[src/rtl/nibble_alu_arbiter_pkg.sv]
// Shared types and constants for the nibble-serial add/subtract service.
package nibble_alu_pkg;

    localparam int NIBBLE_W = 4;

    typedef enum logic [1:0] {
        IDLE = 2'd0,
        EXEC = 2'd1,
        RESP = 2'd2
    } state_t;

    typedef logic id_t;

endpackage

[src/rtl/nibble_alu_arbiter_if.sv]
// Request/response bundle between two requesters, one consumer and the arbiter.
interface nibble_alu_arbiter_if
    import nibble_alu_pkg::*;
#(
    parameter int NIBBLES = 2
);
    localparam int W = NIBBLE_W * NIBBLES;

    logic         req0_valid;
    logic         req0_ready;
    logic [W-1:0] req0_a;
    logic [W-1:0] req0_b;
    logic         req0_sub;

    logic         req1_valid;
    logic         req1_ready;
    logic [W-1:0] req1_a;
    logic [W-1:0] req1_b;
    logic         req1_sub;

    logic         rsp_valid;
    logic         rsp_ready;
    logic [W-1:0] rsp_sum;
    logic         rsp_cout;
    logic         rsp_ovf;
    id_t          rsp_id;

    modport master (
        output req0_valid, req0_a, req0_b, req0_sub,
        output req1_valid, req1_a, req1_b, req1_sub,
        output rsp_ready,
        input  req0_ready, req1_ready,
        input  rsp_valid, rsp_sum, rsp_cout, rsp_ovf, rsp_id
    );

    modport slave (
        input  req0_valid, req0_a, req0_b, req0_sub,
        input  req1_valid, req1_a, req1_b, req1_sub,
        input  rsp_ready,
        output req0_ready, req1_ready,
        output rsp_valid, rsp_sum, rsp_cout, rsp_ovf, rsp_id
    );

endinterface

[src/rtl/nibble_alu_arbiter_adder.sv]
// Combinational 4-bit ripple-carry adder built from per-bit full adders.
module nibble_adder
    import nibble_alu_pkg::*;
(
    input  logic [NIBBLE_W-1:0] a,
    input  logic [NIBBLE_W-1:0] b,
    input  logic                cin,
    output logic [NIBBLE_W-1:0] s,
    output logic                cout
);

    logic [NIBBLE_W:0] c;

    assign c[0] = cin;

    for (genvar i = 0; i < NIBBLE_W; i++) begin : g_fa
        assign s[i]   = a[i] ^ b[i] ^ c[i];
        assign c[i+1] = (a[i] & b[i]) | (c[i] & (a[i] ^ b[i]));
    end

    assign cout = c[NIBBLE_W];

endmodule

[src/rtl/nibble_alu_arbiter.sv]
// Round-robin arbiter plus nibble-serial add/subtract controller on one shared adder.
module nibble_alu_arbiter
    import nibble_alu_pkg::*;
#(
    parameter int NIBBLES = 2
)(
    input  logic                 clk,
    input  logic                 rst_n,
    nibble_alu_arbiter_if.slave  bus
);

    localparam int W     = NIBBLE_W * NIBBLES;
    localparam int NIB_W = (NIBBLES > 1) ? $clog2(NIBBLES) : 1;
    localparam logic [NIB_W-1:0] LAST_NIB = NIB_W'(NIBBLES - 1);

    state_t state;
    state_t state_nxt;

    logic [NIBBLES-1:0][NIBBLE_W-1:0] a_q;
    logic [NIBBLES-1:0][NIBBLE_W-1:0] b_q;
    logic [NIBBLES-1:0][NIBBLE_W-1:0] sum_q;
    logic [NIB_W-1:0]                 nib_q;
    logic                             carry_q;
    logic                             cout_q;
    logic                             ovf_q;
    id_t                              id_q;
    id_t                              last_id_q;

    id_t           grant;
    logic          idle;
    logic          accept;
    logic [W-1:0]  a_sel;
    logic [W-1:0]  b_sel;
    logic          sub_sel;
    logic [NIBBLE_W-1:0] add_s;
    logic          add_cout;
    logic          last_nib;

    // Contention goes to whoever was not served last; otherwise the lone requester.
    always_comb begin
        grant = 1'b0;
        if (bus.req0_valid && bus.req1_valid)
            grant = ~last_id_q;
        else
            grant = bus.req1_valid;
    end

    assign idle   = (state == IDLE) && rst_n;
    assign accept = idle && (bus.req0_valid || bus.req1_valid);

    assign bus.req0_ready = idle && bus.req0_valid && (grant == 1'b0);
    assign bus.req1_ready = idle && bus.req1_valid && (grant == 1'b1);

    assign a_sel   = grant ? bus.req1_a   : bus.req0_a;
    assign b_sel   = grant ? bus.req1_b   : bus.req0_b;
    assign sub_sel = grant ? bus.req1_sub : bus.req0_sub;

    assign last_nib = (nib_q == LAST_NIB);

    nibble_adder u_adder (
        .a    (a_q[nib_q]),
        .b    (b_q[nib_q]),
        .cin  (carry_q),
        .s    (add_s),
        .cout (add_cout)
    );

    always_comb begin
        state_nxt = state;
        case (state)
            IDLE:    if (accept)        state_nxt = EXEC;
            EXEC:    if (last_nib)      state_nxt = RESP;
            RESP:    if (bus.rsp_ready) state_nxt = IDLE;
            default:                    state_nxt = IDLE;
        endcase
    end

    always_ff @(posedge clk) begin
        if (!rst_n) begin
            state     <= IDLE;
            a_q       <= '0;
            b_q       <= '0;
            sum_q     <= '0;
            nib_q     <= '0;
            carry_q   <= 1'b0;
            cout_q    <= 1'b0;
            ovf_q     <= 1'b0;
            id_q      <= 1'b0;
            last_id_q <= 1'b1;
        end else begin
            state <= state_nxt;
            case (state)
                IDLE: begin
                    if (accept) begin
                        // Subtraction as A + ~B + 1: invert B here and seed the carry.
                        a_q       <= a_sel;
                        b_q       <= b_sel ^ {W{sub_sel}};
                        carry_q   <= sub_sel;
                        nib_q     <= '0;
                        id_q      <= grant;
                        last_id_q <= grant;
                    end
                end
                EXEC: begin
                    sum_q[nib_q] <= add_s;
                    carry_q      <= add_cout;
                    if (last_nib) begin
                        nib_q  <= '0;
                        cout_q <= add_cout;
                        ovf_q  <= (a_q[NIBBLES-1][NIBBLE_W-1] == b_q[NIBBLES-1][NIBBLE_W-1]) &&
                                  (add_s[NIBBLE_W-1] != a_q[NIBBLES-1][NIBBLE_W-1]);
                    end else begin
                        nib_q <= nib_q + NIB_W'(1);
                    end
                end
                default: ;
            endcase
        end
    end

    assign bus.rsp_valid = (state == RESP);
    assign bus.rsp_sum   = sum_q;
    assign bus.rsp_cout  = cout_q;
    assign bus.rsp_ovf   = ovf_q;
    assign bus.rsp_id    = id_q;

endmodule

[src/flat_wrapper.sv]
// flat-port wrapper written by rule: the top's interface ports become plain ports
module nibble_alu_arbiter_flat import nibble_alu_pkg::*;
#(
    parameter int NIBBLES = 2
)
  (clk, rst_n, bus_req0_valid, bus_req0_a, bus_req0_b, bus_req0_sub, bus_req1_valid, bus_req1_a, bus_req1_b, bus_req1_sub, bus_rsp_ready, bus_req0_ready, bus_req1_ready, bus_rsp_valid, bus_rsp_sum, bus_rsp_cout, bus_rsp_ovf, bus_rsp_id);
  nibble_alu_arbiter_if #(.NIBBLES(NIBBLES)) bus_i ();
  input  logic clk;
  input  logic rst_n;
  input wire logic [$bits(bus_i.req0_valid)-1:0] bus_req0_valid;
  input wire logic [$bits(bus_i.req0_a)-1:0] bus_req0_a;
  input wire logic [$bits(bus_i.req0_b)-1:0] bus_req0_b;
  input wire logic [$bits(bus_i.req0_sub)-1:0] bus_req0_sub;
  input wire logic [$bits(bus_i.req1_valid)-1:0] bus_req1_valid;
  input wire logic [$bits(bus_i.req1_a)-1:0] bus_req1_a;
  input wire logic [$bits(bus_i.req1_b)-1:0] bus_req1_b;
  input wire logic [$bits(bus_i.req1_sub)-1:0] bus_req1_sub;
  input wire logic [$bits(bus_i.rsp_ready)-1:0] bus_rsp_ready;
  output wire logic [$bits(bus_i.req0_ready)-1:0] bus_req0_ready;
  output wire logic [$bits(bus_i.req1_ready)-1:0] bus_req1_ready;
  output wire logic [$bits(bus_i.rsp_valid)-1:0] bus_rsp_valid;
  output wire logic [$bits(bus_i.rsp_sum)-1:0] bus_rsp_sum;
  output wire logic [$bits(bus_i.rsp_cout)-1:0] bus_rsp_cout;
  output wire logic [$bits(bus_i.rsp_ovf)-1:0] bus_rsp_ovf;
  output wire logic [$bits(bus_i.rsp_id)-1:0] bus_rsp_id;
  assign bus_i.req0_valid = bus_req0_valid;
  assign bus_i.req0_a = bus_req0_a;
  assign bus_i.req0_b = bus_req0_b;
  assign bus_i.req0_sub = bus_req0_sub;
  assign bus_i.req1_valid = bus_req1_valid;
  assign bus_i.req1_a = bus_req1_a;
  assign bus_i.req1_b = bus_req1_b;
  assign bus_i.req1_sub = bus_req1_sub;
  assign bus_i.rsp_ready = bus_rsp_ready;
  assign bus_req0_ready = bus_i.req0_ready;
  assign bus_req1_ready = bus_i.req1_ready;
  assign bus_rsp_valid = bus_i.rsp_valid;
  assign bus_rsp_sum = bus_i.rsp_sum;
  assign bus_rsp_cout = bus_i.rsp_cout;
  assign bus_rsp_ovf = bus_i.rsp_ovf;
  assign bus_rsp_id = bus_i.rsp_id;
  nibble_alu_arbiter #(.NIBBLES(NIBBLES)) u_core (.clk(clk), .rst_n(rst_n), .bus(bus_i));
endmodule
[config.mk]
export PLATFORM = asap7
export DESIGN_NAME = nibble_alu_arbiter_flat
export DESIGN_NICKNAME = d
export VERILOG_FILES = /design/src/rtl/nibble_alu_arbiter_pkg.sv /design/src/rtl/nibble_alu_arbiter_if.sv /design/src/rtl/nibble_alu_arbiter_adder.sv /design/src/rtl/nibble_alu_arbiter.sv /design/src/flat_wrapper.sv
export SDC_FILE = /design/constraint.sdc
export NUM_CORES = 1
export LEC_CHECK = 0
export ABC_AREA = 1
export BUFFER_PORTS_ARGS = -buffer_cell BUFx2_ASAP7_75t_R
export CAP_MARGIN = 20
export CORE_MARGIN = 1.5
export CORE_UTILIZATION = 59
export CORNER = BC
export CTS_CLUSTER_DIAMETER = 15
export DETAILED_ROUTE_END_ITERATION = 6
export PLACE_DENSITY = 0.89
export SETUP_SLACK_MARGIN = 50.0
export SLEW_MARGIN = 0
export SYNTH_ARGS = -nofsm -noshare
export SYNTH_HDL_FRONTEND = slang
export SYNTH_SLANG_ARGS = --single-unit
[constraint.sdc]
# times in ps, capacitances in fF
create_clock -name clk -period 620 [get_ports clk]
set_input_delay 0 -clock clk [delete_from_list [all_inputs] [get_ports clk]]
set_output_delay 0 -clock clk [all_outputs]
set_load 1 [all_outputs]
After elaboration in Yosys (flattened, before gate mapping)
Cells that the tools add are included.

Register bits after elaboration: 32. Input bits: 39. Output and inout bits: 14.

$add $sub $neg: 1. Magnitude comparators: 2. Equality and inequality tests: 7. Mux-type cells: 20. Bitwise operators: 23. Reductions and logical operators: 16.

Operators by type and width (number): $mux W4 (5); $mux W8 (2); $logic_and A1 B1 Y1 (9); $and A1 B1 Y1 (8); $bwmux W8 (1); $xor A1 B1 Y1 (8); $xor A8 B8 Y8 (1); $mux W2 (3); $pmux W2 S3 (1); $reduce_and A2 Y1 (3); $mux W1 (5); $demux W4 S1 (1); $ne A2 B1 Y1 const B (2); $or A1 B1 Y1 (4); $pmux W1 S2 (2); $reduce_and A3 Y1 (1); $eq A2 B1 Y1 const B (1); $eq A2 B2 Y1 const B (1); $logic_not A2 Y1 (1); $lt A1 B2 Y1 const B (1); $ne A2 B2 Y1 const B (1); $not A1 Y1 (2); $reduce_bool A2 Y1 (1); $add A1 B1 Y1 const B (1); 4 further kinds (4).

Depth between registers and ports, before layout
Gate-level depths: netlist (run 1).

Depth in word-level cells: 12. Mapped depth: 16.

Cells and area by module
A second synthesis (run 1) with hierarchy kept.

Cells, all modules: 261. Area, all modules: 29.641 µm².

Modules (own cells, without submodules): nibble_alu_arbiter (instances 1, cells an instance 249, area an instance 28.241 µm², sequential area each 9.331 µm²); nibble_adder (instances 1, cells an instance 12, area an instance 1.400 µm², sequential area each 0.000 µm²).

Worst setup path before layout (run 1)
No wires, ideal clock.

Path type: reg-to-reg. From: register u_core.nib_q (netlist: u_core.last_nib). To: register u_core.ovf_q (netlist: u_core.bus.rsp_ovf). Library setup time: 15.1 ps. Arrival: 296.6 ps. Required time: 604.9 ps. Path slack: 308.3 ps. Stages on the path, launching flop included: 16. Path buffers: 2. Cells stage by stage: DFFHQNx1 > BUFx2 > INVx1 > BUFx2 > AOI21x1 > FAx1 > INVx1 > FAx1 > INVx1 > FAx1 > INVx1 > FAx1 > INVx1 > AND3x1 > OA21x2 > OA21x2.

Longest elaborated chain between the ends: 12. Elaborated cells on any way between the ends: 21. Those cells by class: eq/ne (1); mux (4); bitwise (14); reduce/logical (2).

Ends and longest elaborated chain: start: declaration (line nibble_alu_arbiter.sv:22) `logic [NIB_W-1:0] nib_q;`; start signal: assignment (line nibble_alu_arbiter.sv:113) `nib_q <= nib_q + NIB_W'(1);`; $mux W4, on equally long branches (2 in a row) (line nibble_alu_arbiter.sv:61, nibble_alu_arbiter.sv:62); $xor A1 B1 Y1 (line nibble_alu_arbiter_adder.sv:18) `assign c[i+1] = (a[i] & b[i]) | (c[i] & (a[i] ^ b[i]));`; $and A1 B1 Y1 (line nibble_alu_arbiter_adder.sv:18); $or A1 B1 Y1 (line nibble_alu_arbiter_adder.sv:18); $and A1 B1 Y1 (line nibble_alu_arbiter_adder.sv:18); $or A1 B1 Y1 (line nibble_alu_arbiter_adder.sv:18); $and A1 B1 Y1 (line nibble_alu_arbiter_adder.sv:18); $or A1 B1 Y1 (line nibble_alu_arbiter_adder.sv:18); $xor A1 B1 Y1 (line nibble_alu_arbiter_adder.sv:17) `assign s[i] = a[i] ^ b[i] ^ c[i];`; $ne A1 B1 Y1 (line nibble_alu_arbiter.sv:111) `(add_s[NIBBLE_W-1] != a_q[NIBBLES-1][NIBBLE_W-1]);`; $logic_and A1 B1 Y1 (line nibble_alu_arbiter.sv:110) `ovf_q <= (a_q[NIBBLES-1][NIBBLE_W-1] == b_q[NIBBLES-1][NIBBLE_W-1]) &&`; end signal: assignment (line nibble_alu_arbiter.sv:110); end: declaration (line nibble_alu_arbiter.sv:25) `logic ovf_q;`.

Parallel ways exist; a longest one is shown, timed or not. The select of a mux whose other input is x is not followed. A chain may end at the register's enable or synchronous reset.

Worst setup path in the final report (run 1)
Same ends and word-level chain as after synthesis.

==> results of run 1 <==
[cell type report]
cell class	count	share of cell area
Timing Repair Buffer	125	0.2324
Inverter	55	0.05962
Clock buffer	8	0.02321
Multi-Input combinational cell	166	0.4206
Tap cell	50	0.03570
Sequential cell	32	0.2285
[stage by stage]
stage | setup WS (ps) | utilization | cells
6_report | 265.7 | 0.8553 | 436
5_1_grt | 258.3 | 0.8553 | 436
4_1_cts | 278.2 | 0.8553 | 436
3_5_place_dp | 277.1 | 0.7270 | 357
3_3_place_gp | 287.9 | 0.7160 | 355
2_1_floorplan | 308.3 | - | 264
[timing repair]
action,4_1_cts,5_1_grt
endpoints found under the hold margin,28,0
setup buffers,0,0
hold buffers,71,0
[registers in the layout, indices dropped and copies added (netlist names), 2 cells and up]
register	count
u_core.bus.rsp_sum	8
u_core.a_q	8
u_core.state	2
u_core.b_q	8
[Yosys cell counts]
cell type	instances	area share
AO21x1	7	0.020
NAND3x1	1	0.0054
NAND2x1	47	0.14
DFFHQNx1	32	0.31
INVx2	2	0.0039
OA21x2	37	0.13
AND3x1	5	0.015
OAI21x1	3	0.012
NOR2x1	7	0.020
AOI21x1	41	0.16
INVx1	53	0.078
NAND2x2	5	0.024
BUFx6f	1	0.0049
BUFx2	8	0.020
AND2x2	9	0.026
BUFx3	1	0.0029
FAx1	4	0.027
BUFx4f	1	0.0039
[per-layer routing]
| layer | vias to the layer above | part of all wire | track usage | routed length, um |
|---|---|---|---|---|
| M2 | 1323 | 0.29 | 0.1555 | 216 |
| M5 | 2 | 0.067 | 0.04504 | 49 |
| M7 | - | 0 | 0 | 0 |
| M3 | 153 | 0.55 | 0.2200 | 405 |
| M4 | 50 | 0.087 | 0.03062 | 64 |
| M1 | 1053 | - | - | - |
| M6 | 0 | 0.0014 | 0 | 1 |
[where the power goes]
group	switching [mW]	total [mW]	internal (mW)	leakage, nW
logic	0.0822	0.155	0.0732	18.3
clock network	0.0274	0.0637	0.0363	0.761
registers	0.0110	0.115	0.104	5.10
total	0.120	0.334	0.213	24.2
[cells by family (layout without fill, tap and decap cells)]
group,after synthesis,after routing
DFF,32,32
and+or+nand+nor,74,74
AOI/OAI and AO/OA,88,88
adders and majority gates,4,4
buffers and inverters,66,188
[worst register-to-register path: stages, from the launching register on]
cell and delay [ps]:
DFFHQNx1 58, INVx1 53, AOI21x1 26, FAx1 22
INVx1 12, FAx1 17, INVx1 13, FAx1 19
INVx1 14, FAx1 43, INVx1 19, AND3x1 21
OA21x2 15, OA21x2 15
[worst min path at each step]
stage | end | slack, ps
global placement | u_core.a_q[1] | 17
global route | u_core.carry_q | 0.9
CTS | u_core.b_q[0] | 0.08
detailed placement | u_core.a_q[2] | 17
floorplan | u_core.a_q[1] | 4
finish | u_core.b_q[0] | 1
==> flow_summary_export.csv, run 1 <==
group,metric,value,unit
critical_path,worst_r2r_path_depth,13,
sta,finalCritPeriodShare,0.5714,
cells_and_area,drive_gt1_frac,0.4819,
placement,hpwlAfterDp,441.9,um
routing,drtPass1Iterations,5,
critical_path,r2r_slack,266,ps
sta,holdWs,1.007,ps
critical_path,crit_path_end_kind,"register",
sta,hold_viol_final,0,
cells_and_area,syn_to_final_growth,36.70,%
cells_and_area,multi_input_area,17.18,um^2
die,dieArea,102.3,um^2
sta,slew_violations,0,
placement,portBuffers,52,
die,coreArea,47.75,um^2
critical_path,cp_slowest_cell,"DFFHQNx1",
die,std_cell_rows,25,
cells_and_area,final_nets,428,
pwr,pwr_density_cell,8178,nW/um^2
routing,drc,0,
critical_path,crit_arrival,384,ps
sta,clock_skew,4.342,ps
clock_network,clock_latency,39,ps
hold_path,hold_start,"bus_req0_b[0]",
synth,synth_compound_area_frac,0.3187,
global_route,grt_usage,0.09385,
synth,ys_seq_area_frac,0.3123,
critical_path,startpoint,"u_core.last_nib",
sta,finalCriticalPeriod,354.3,ps
critical_path,cp_slowest_stage_delay,58,ps
critical_path,r2r_end,"u_core.bus.rsp_ovf",
clock_network,path_clk_slew,22,ps
cells_and_area,final_common_cell,"BUFx2",
clock_network,cts_buffer_depth,2,
critical_path,path_buf_inv,5,
cells_and_area,post-route-cell-area,40.84,um^2
job,drv_cap,0,
die,ios,53,
critical_path,r2r-start,"u_core.last_nib",
clock_network,htree_levels,2,
sta,clock.fmax,2823,MHz
synth,synth-adder-area-share,0.02733,
critical_path,crit_fanout,11,
critical_path,crit_family,"buffers and inverters",
clock_network,cts_buffers,5,
hold_path,hold_path.class,"in2reg",
synth,synth_xor_area_frac,0,
critical_path,criticalPathCategory,"reg2reg",
synth,synth.distinct_cells,18,
routing,via_count,2581,
die,die_h,10.12,um
synth,yosys.area_share.simple,0.2289,
hold_path,hold_depth,7,
synth,synthCells,264,
routing,detail-route-antenna-nets,0,
pwr,ir_worst_vdd,2.283,mV
global_route,gr-total-overflow,0,
synth,syn_nets,307,
routing,dr.first_iter.drc_count,53,
routing,viasPerCell,5.920,
pwr,power,0.3340,mW
synth,ys_seq_elements,32,
cells_and_area,layout_common_cells,"128 x BUFx2, 53 x INVx1, 47 x NAND2x1, 41 x AOI21x1, 37 x OA21x2",
die,die_w,10.12,um
critical_path,crit_path_start_kind,"register",
cells_and_area,num-fill-cells,190,
synth,ys_warn_count,1,
clock_network,cts_tree,"done",
critical_path,cp-endpoint,"u_core.bus.rsp_ovf",
routing,wl_per_cell,1.688,um
synth,synth_comb_area_leader,"compound AO/OA/AOI/OAI gates",
sta,fin_setup_tns,0,ps
run_status,outcome,"finished clean",
cells_and_area,regArea,9.331,um^2
clock_network,clock_sinks,32,
clock_network,ctsResizeCount,0,
sta,relSlewSlack,0.4881,
clock_network,clockRootBuffer,"BUFx2",
synth,avgSynthCellArea,0.1132,um^2
routing,routed_wl,736,um
sta,finalSetupViolations,0,
synth,syn_area,29.87,um^2
critical_path,crit_top_cell,"INVx1",
cells_and_area,diodes,0,
global_route,grt_pass1_wl,1195,um
critical_path,critical_path_required,650,ps
placement,place_area,34.72,um^2
sta,worst_pin_slew,163.8,ps
placement,finalWeightedCongestion,0.4987,
critical_path,cp.depth,13,
pwr,leakage,24.19,nW
sta,rsz0062_at_grt,"false",
global_route,grt_max_degree,22,
die,initial_utilization,0.6256,
global_route,grt_pass1_vias,2702,
critical_path,crit_chain,"INVx1 -> AOI21x1 -> FAx1 -> INVx1 -> FAx1 -> INVx1 -> FAx1 -> INVx1 -> FAx1 -> INVx1 -> AND3x1 -> OA21x2 -> OA21x2",
Power figures use the tool's default switching activity.
==> inputs of run 2 (changes only) <==
- ABC_AREA: 1 -> 0
- CORE_UTILIZATION: 59 -> 55
- PLACE_DENSITY: 0.89 -> 0.84
- clock period: 620 -> 370 ps (I/O delays scaled with it)
==> run 2 against run 1 <==
Compared with the run above: first-iteration DRC count down 38%; worst hold slack better by 0.83 ps; cell count is 19% lower; largest cell class unchanged; routed wire length is 23% lower; via count shrank 15%.
==> flow_summary_export.csv, run 2 <==
group,metric,value,unit
sta,clock.fmax,3345,MHz
cells_and_area,layout_common_cells,"75 x BUFx2, 35 x INVx1, 32 x DFFHQNx1, 28 x AO21x1, 26 x OA211x2",
critical_path,crit_path_start_kind,"register",
sta,fin_ws,71.03,ps
clock_network,cts_buffer_depth,2,
sta,rsz0062_at_grt,"false",
die,die_w,10.25,um
critical_path,criticalPathCategory,"reg2reg",
sta,slew_violations,0,
cells_and_area,num-fill-cells,272,
critical_path,cp_slowest_stage_delay,56,ps
placement,placed_cells,324,
synth,syn_nets,281,
synth,synth_top_area_cell,"DFFHQNx1",
synth,avgSynthCellArea,0.1215,um^2
placement,place_area,32.47,um^2
pwr,power,0.5353,mW
routing,routed_wl,567,um
cells_and_area,drive_gt1_frac,0.5100,
routing,detail-route-antenna-nets,0,
synth,synthArstFlopShare,0,
cells_and_area,final_nets,342,
synth,synthCells,238,
pwr,ir_worst_vdd,2.817,mV
critical_path,crit_family,"buffers and inverters",
routing,dr.first_iter.drc_count,33,
sta,finalCritPeriodShare,0.8080,
global_route,grt_usage,0.06834,
synth,synth.distinct_cells,26,
synth,yosys-top-cells-count,"35 x INVx1, 32 x DFFHQNx1, 28 x AO21x1, 26 x OA211x2, 22 x AND3x1",
clock_network,clock_latency,38,ps
global_route,grt_pass1_wl,926,um
synth,synth_area_leaders,"DFFHQNx1 32%, OA211x2 10%, XOR2x2 8.9%",
clock_network,path_clk_slew,24,ps
clock_network,cts_buffers,5,
die,std_cell_rows,26,
synth,ys_seq_elements,32,
placement,portBuffers,52,
critical_path,crit_chain,"BUFx3 -> NAND2x1 -> OA21x2 -> FAx1 -> INVx1 -> FAx1 -> INVx1 -> FAx1 -> BUFx3 -> INVx1 -> AND3x1 -> OA21x2 -> OA21x2",
synth,syn_area,28.91,um^2
routing,drc,0,
pwr,pwr_density_cell,15270,nW/um^2
sta,hold_viol_final,0,
synth,synth_ff_type,"DFFHQNx1",
sta,holdWs,1.834,ps
placement,dpl_worst_slack,56.09,ps
placement,hpwlAfterDp,417.7,um
routing,wl_per_cell,1.611,um
synth,ys_warn_count,1,
cells_and_area,post-route-cell-area,35.06,um^2
cells_and_area,diodes,0,
sta,clock_skew,3.183,ps
die,ios,53,
die,die_h,10.25,um
global_route,gr-total-overflow,0,
sta,relSlewSlack,0.6853,
routing,drtPass1Iterations,3,
critical_path,path_buf_inv,5,
die,coreArea,50.80,um^2
cells_and_area,syn_to_final_growth,21.28,%
run_status,outcome,"finished clean",
sta,finalSetupViolations,0,
routing,via_count,2186,
synth,ys_seq_area_frac,0.3227,
die,dieArea,105.1,um^2
clock_network,clock_sinks,32,
critical_path,cp_slowest_cell,"DFFHQNx1",
routing,viasPerCell,6.210,
clock_network,clockRootBuffer,"BUFx2",
global_route,grt_pass1_vias,2062,
sta,finalCriticalPeriod,299.0,ps
critical_path,critical_path_required,400,ps
die,initial_utilization,0.5692,
sta,fin_setup_tns,0,ps
critical_path,crit_arrival,329,ps
cells_and_area,utilization,0.6903,
critical_path,crit_fanout,12,
cells_and_area,final_common_cell,"BUFx2",
hold_path,hold_path.class,"in2reg",
clock_network,cts_tree,"done",
cells_and_area,layout.cells.non_filler,352,
job,drv_cap,0,
clock_network,htree_levels,2,
sta,worst_pin_slew,100.7,ps
pwr,leakage,22.82,nW
critical_path,crit_path_end_kind,"register",
global_route,grt_max_degree,34,
synth,synth.most_common_cell,"INVx1",
synth,yosysTopAreaCellShare,0.3227,
placement,finalWeightedCongestion,0.5222,
## run 2: changes by cell type after synthesis, moves of 2 or more
cell     before  now
OA21x2       37   12
XOR2x2        0   16
NOR2x1        7    2
AO21x2        0    9
AO21x1        7   28
NAND2x1      47   17
OA211x2       0   26
OAI21x1       3    1
AOI21x1      41    1
NAND2x2       5    0
AND2x2        9    4
BUFx3         1    8
INVx1        53   35
AND3x1        5   22
## run 2: worst register-to-register path, stage delays in order, from the launching register on
cell      delay, ps
DFFHQNx1         56
BUFx3            30
NAND2x1          14
OA21x2           19
FAx1             14
INVx1            12
FAx1             14
INVx1            13
FAx1             41
BUFx3            22
INVx1             6
AND3x1           17
OA21x2           16
OA21x2           15
## run 2: final cells by class
| cell class | instances | area [um^2] | share of cell area |
|---|---|---|---|
| multi-input combinational | 149 | 16.04 | 0.4574 |
| inverter | 38 | 1.706 | 0.04865 |
| clock inverter | 1 | 0.07290 | 0.002079 |
| timing repair buffer | 73 | 5.365 | 0.1530 |
| tap | 52 | 1.516 | 0.04324 |
| sequential | 32 | 9.331 | 0.2661 |
| clock buffer | 7 | 1.035 | 0.02952 |
## run 2: logic make-up after synthesis
group                    count (synthesis)  synth area share
buffers and inverters                   57            0.1225
adder cells (fa/ha/maj)                  4           0.02824
AND/OR/NAND/NOR                         49            0.1513
AO/OA/AOI/OAI                           80            0.2864
flip-flops                              32            0.3227
XOR/XNOR                                16           0.08875
## run 2: routing by layer
layer,GRT usage,vias up,wire [um]
M2,0.1433,1124,216
M5,0.02377,0,21
M6,0,0,0
M1,-,906,-
M3,0.1277,139,249
M4,0.04035,17,79
M7,0,-,0
## run 2: path summary, 6_finish.rpt
check / startpoint / end / slack (ps) / depth (start not counted)
min reg2reg: u_core.bus.rsp_id / u_core.bus.rsp_id / 47 / 2
max: u_core.last_nib / u_core.bus.rsp_ovf / 71 / 13
max reg2reg: u_core.last_nib / u_core.bus.rsp_ovf / 71 / 13
min: bus_rsp_ready / u_core.state[1] / 2 / 5
## run 2: power by group
group	switching [mW]	total [mW]	internal, mW
clock network	0.0478	0.121	0.0736
logic	0.108	0.226	0.118
registers	0.0168	0.188	0.171
## run 2: repair_timing
item | in CTS | in global routing
setup buffers | 0 | 2
endpoints found under the setup margin | 0 | 1
hold buffers | 18 | 0
gates resized for setup | 0 | 0
hold endpoints to repair | 10 | 0
==> inputs of run 3 (changes only) <==
- ABC_AREA: 0 -> 1
- CORE_UTILIZATION: 55 -> 50
- PLACE_DENSITY: 0.84 -> 0.8
- clock period: 370 -> 240 ps (I/O delays scaled with it)
==> run 3 against run 2 <==
Compared with the run above: the flow now finishes with violations (setup timing); first-iteration DRC count did not move; final area rose by 17%; power rose by 50%; clock-buffer cell count rose by 1; cell count rose by 27%; critical path depth did not move; critical endpoint unchanged; register-to-register slack got worse by 110 ps; flip-flop and latch count did not move; die area rose by 9.6%; clock power fell by 5%.
==> flow_summary_export.csv, run 3 (same netlist as run 1, synthesis figures left out) <==
group,metric,value,unit
routing,dr_wl_m4,50,um
global_route,grt_max_degree,34,
routing,dr.first_iter.drc_count,33,
pwr,power,0.8023,mW
sta,finalCriticalPeriod,275.4,ps
die,initial_utilization,0.5153,
global_route,grt_pass1_wl,1044,um
critical_path,criticalPathCategory,"reg2reg",
clock_network,clockRootBuffer,"BUFx2",
sta,fin_ws,-35.44,ps
pwr,pwr_density_cell,19600,nW/um^2
clock_network,cts_buffer_depth,2,
global_route,grt_pass1_vias,2563,
routing,dr_wl_m3,294,um
critical_path,critical_path_required,270,ps
hold_path,hold_start,"bus_req0_b[5]",
die,coreArea,57.97,um^2
routing,wl_per_cell,1.331,um
clock_network,cts_buffers,5,
critical_path,crit_fanout,5,
placement,hpwlAfterDp,433.8,um
die,die_h,10.73,um
routing,drc,0,
cells_and_area,drive_gt1_frac,0.4962,
critical_path,startpoint,"u_core.last_nib",
clock_network,path_clk_slew,21,ps
sta,rsz0062_at_grt,"true",
cells_and_area,final_nets,433,
clock_network,htree_levels,2,
sta,clock_skew,2.430,ps
die,die_w,10.73,um
sta,finalCritPeriodShare,1.148,
placement,dpl_worst_slack,-43.95,ps
routing,viasPerCell,5.483,
critical_path,crit_path_start_kind,"register",
sta,finalSetupViolations,4,
global_route,gr-total-overflow,0,
global_route,grt_usage,0.07009,
pwr,leakage,24.14,nW
routing,routed_wl,595,um
job,drv_cap,0,
clock_network,clock_latency,37,ps
die,std_cell_rows,28,
run_status,outcome,"complete, but fails checks",
cells_and_area,diodes,0,
sta,holdWs,0.6528,ps
placement,finalWeightedCongestion,0.5147,
run_status,violations,"setup timing",
critical_path,crit_arrival,306,ps
sta,slew_violations,0,
cells_and_area,syn_to_final_growth,37.00,%
placement,portBuffers,52,
pwr,ir_worst_vdd,4.148,mV
sta,hold_viol_final,0,
sta,fin_setup_tns,-98.22,ps
routing,via_count,2451,
routing,drtPass1Iterations,2,
routing,wl_m2,205,um
sta,relSlewSlack,0.7641,
cells_and_area,layout_common_cells,"125 x BUFx2, 52 x INVx1, 47 x NAND2x1, 41 x AOI21x1, 37 x OA21x2",
die,dieArea,115.1,um^2
hold_path,hold_path.class,"in2reg",
sta,clock.fmax,3631,MHz
clock_network,clock_sinks,32,
routing,highest_layer,"M5",
die,ios,53,
critical_path,crit_path_end_kind,"register",
clock_network,cts_tree,"done",
critical_path,r2r-start,"u_core.last_nib",
sta,worst_pin_slew,75.49,ps
cells_and_area,final_common_cell,"BUFx2",
routing,detail-route-antenna-nets,0,
==> run 3: layout make-up <==
type / instances / area [um^2]
Multi-Input combinational cell: 166 / 17.18
Fill cell: 334 / 17.04
Timing Repair Buffer: 130 / 9.681
Sequential cell: 32 / 9.360
Inverter: 55 / 2.449
Tap cell: 56 / 1.633
Clock buffer: 8 / 0.6269
==> run 3: final timing paths <==
check                         to  slack [ps]  cells after the start
max           u_core.bus.rsp_ovf         -35                     13
max reg2reg   u_core.bus.rsp_ovf         -35                     13
min reg2reg  u_core.bus.rsp_cout          47                      2
min                u_core.b_q[5]         0.7                      7
==> run 3: worst max-delay path, stage by stage (launching register included) <==
cell,delay [ps]
DFFHQNx2,50
AND2x2,19
AOI21x1,9
FAx1,17
INVx1,12
FAx1,17
INVx1,12
FAx1,17
INVx1,12
FAx1,38
INVx1,14
AND3x1,19
OA21x2,15
OA21x2,15
==> run 3: stage by stage <==
| step | util | area, um^2 | cells |
|---|---|---|---|
| 6_report | 0.7060 | 40.93 | 447 |
| 3_5_place_dp | 0.6081 | 35.25 | 371 |
| 5_1_grt | 0.7060 | 40.93 | 447 |
| 2_1_floorplan | - | 29.98 | 264 |
| 3_3_place_gp | 0.6081 | 35.25 | 371 |
| 4_1_cts | 0.7052 | 40.88 | 447 |
==> run 3: metal layers <==
layer	vias to the layer above	GRT usage
M7	-	0
M6	0	0
M5	0	0.03247
M4	34	0.02638
M3	109	0.1471
M2	1245	0.1356
M1	1063	-
==> run 3: timing repair <==
action / 4_1_cts / 5_1_grt
pin swaps: 3 / 2
resized for setup: 1 / 3
hold buffers: 66 / 0
setup buffers: 2 / 0
endpoints found under the hold margin: 28 / 0
setup endpoints to repair: 16 / 26
==> run 3: power by group <==
part           internal, mW  total, mW  switching (mW)
Combinational         0.189      0.392           0.203
Clock                0.0485      0.115          0.0669
Sequential            0.269      0.295          0.0259
Total                 0.507      0.802           0.296
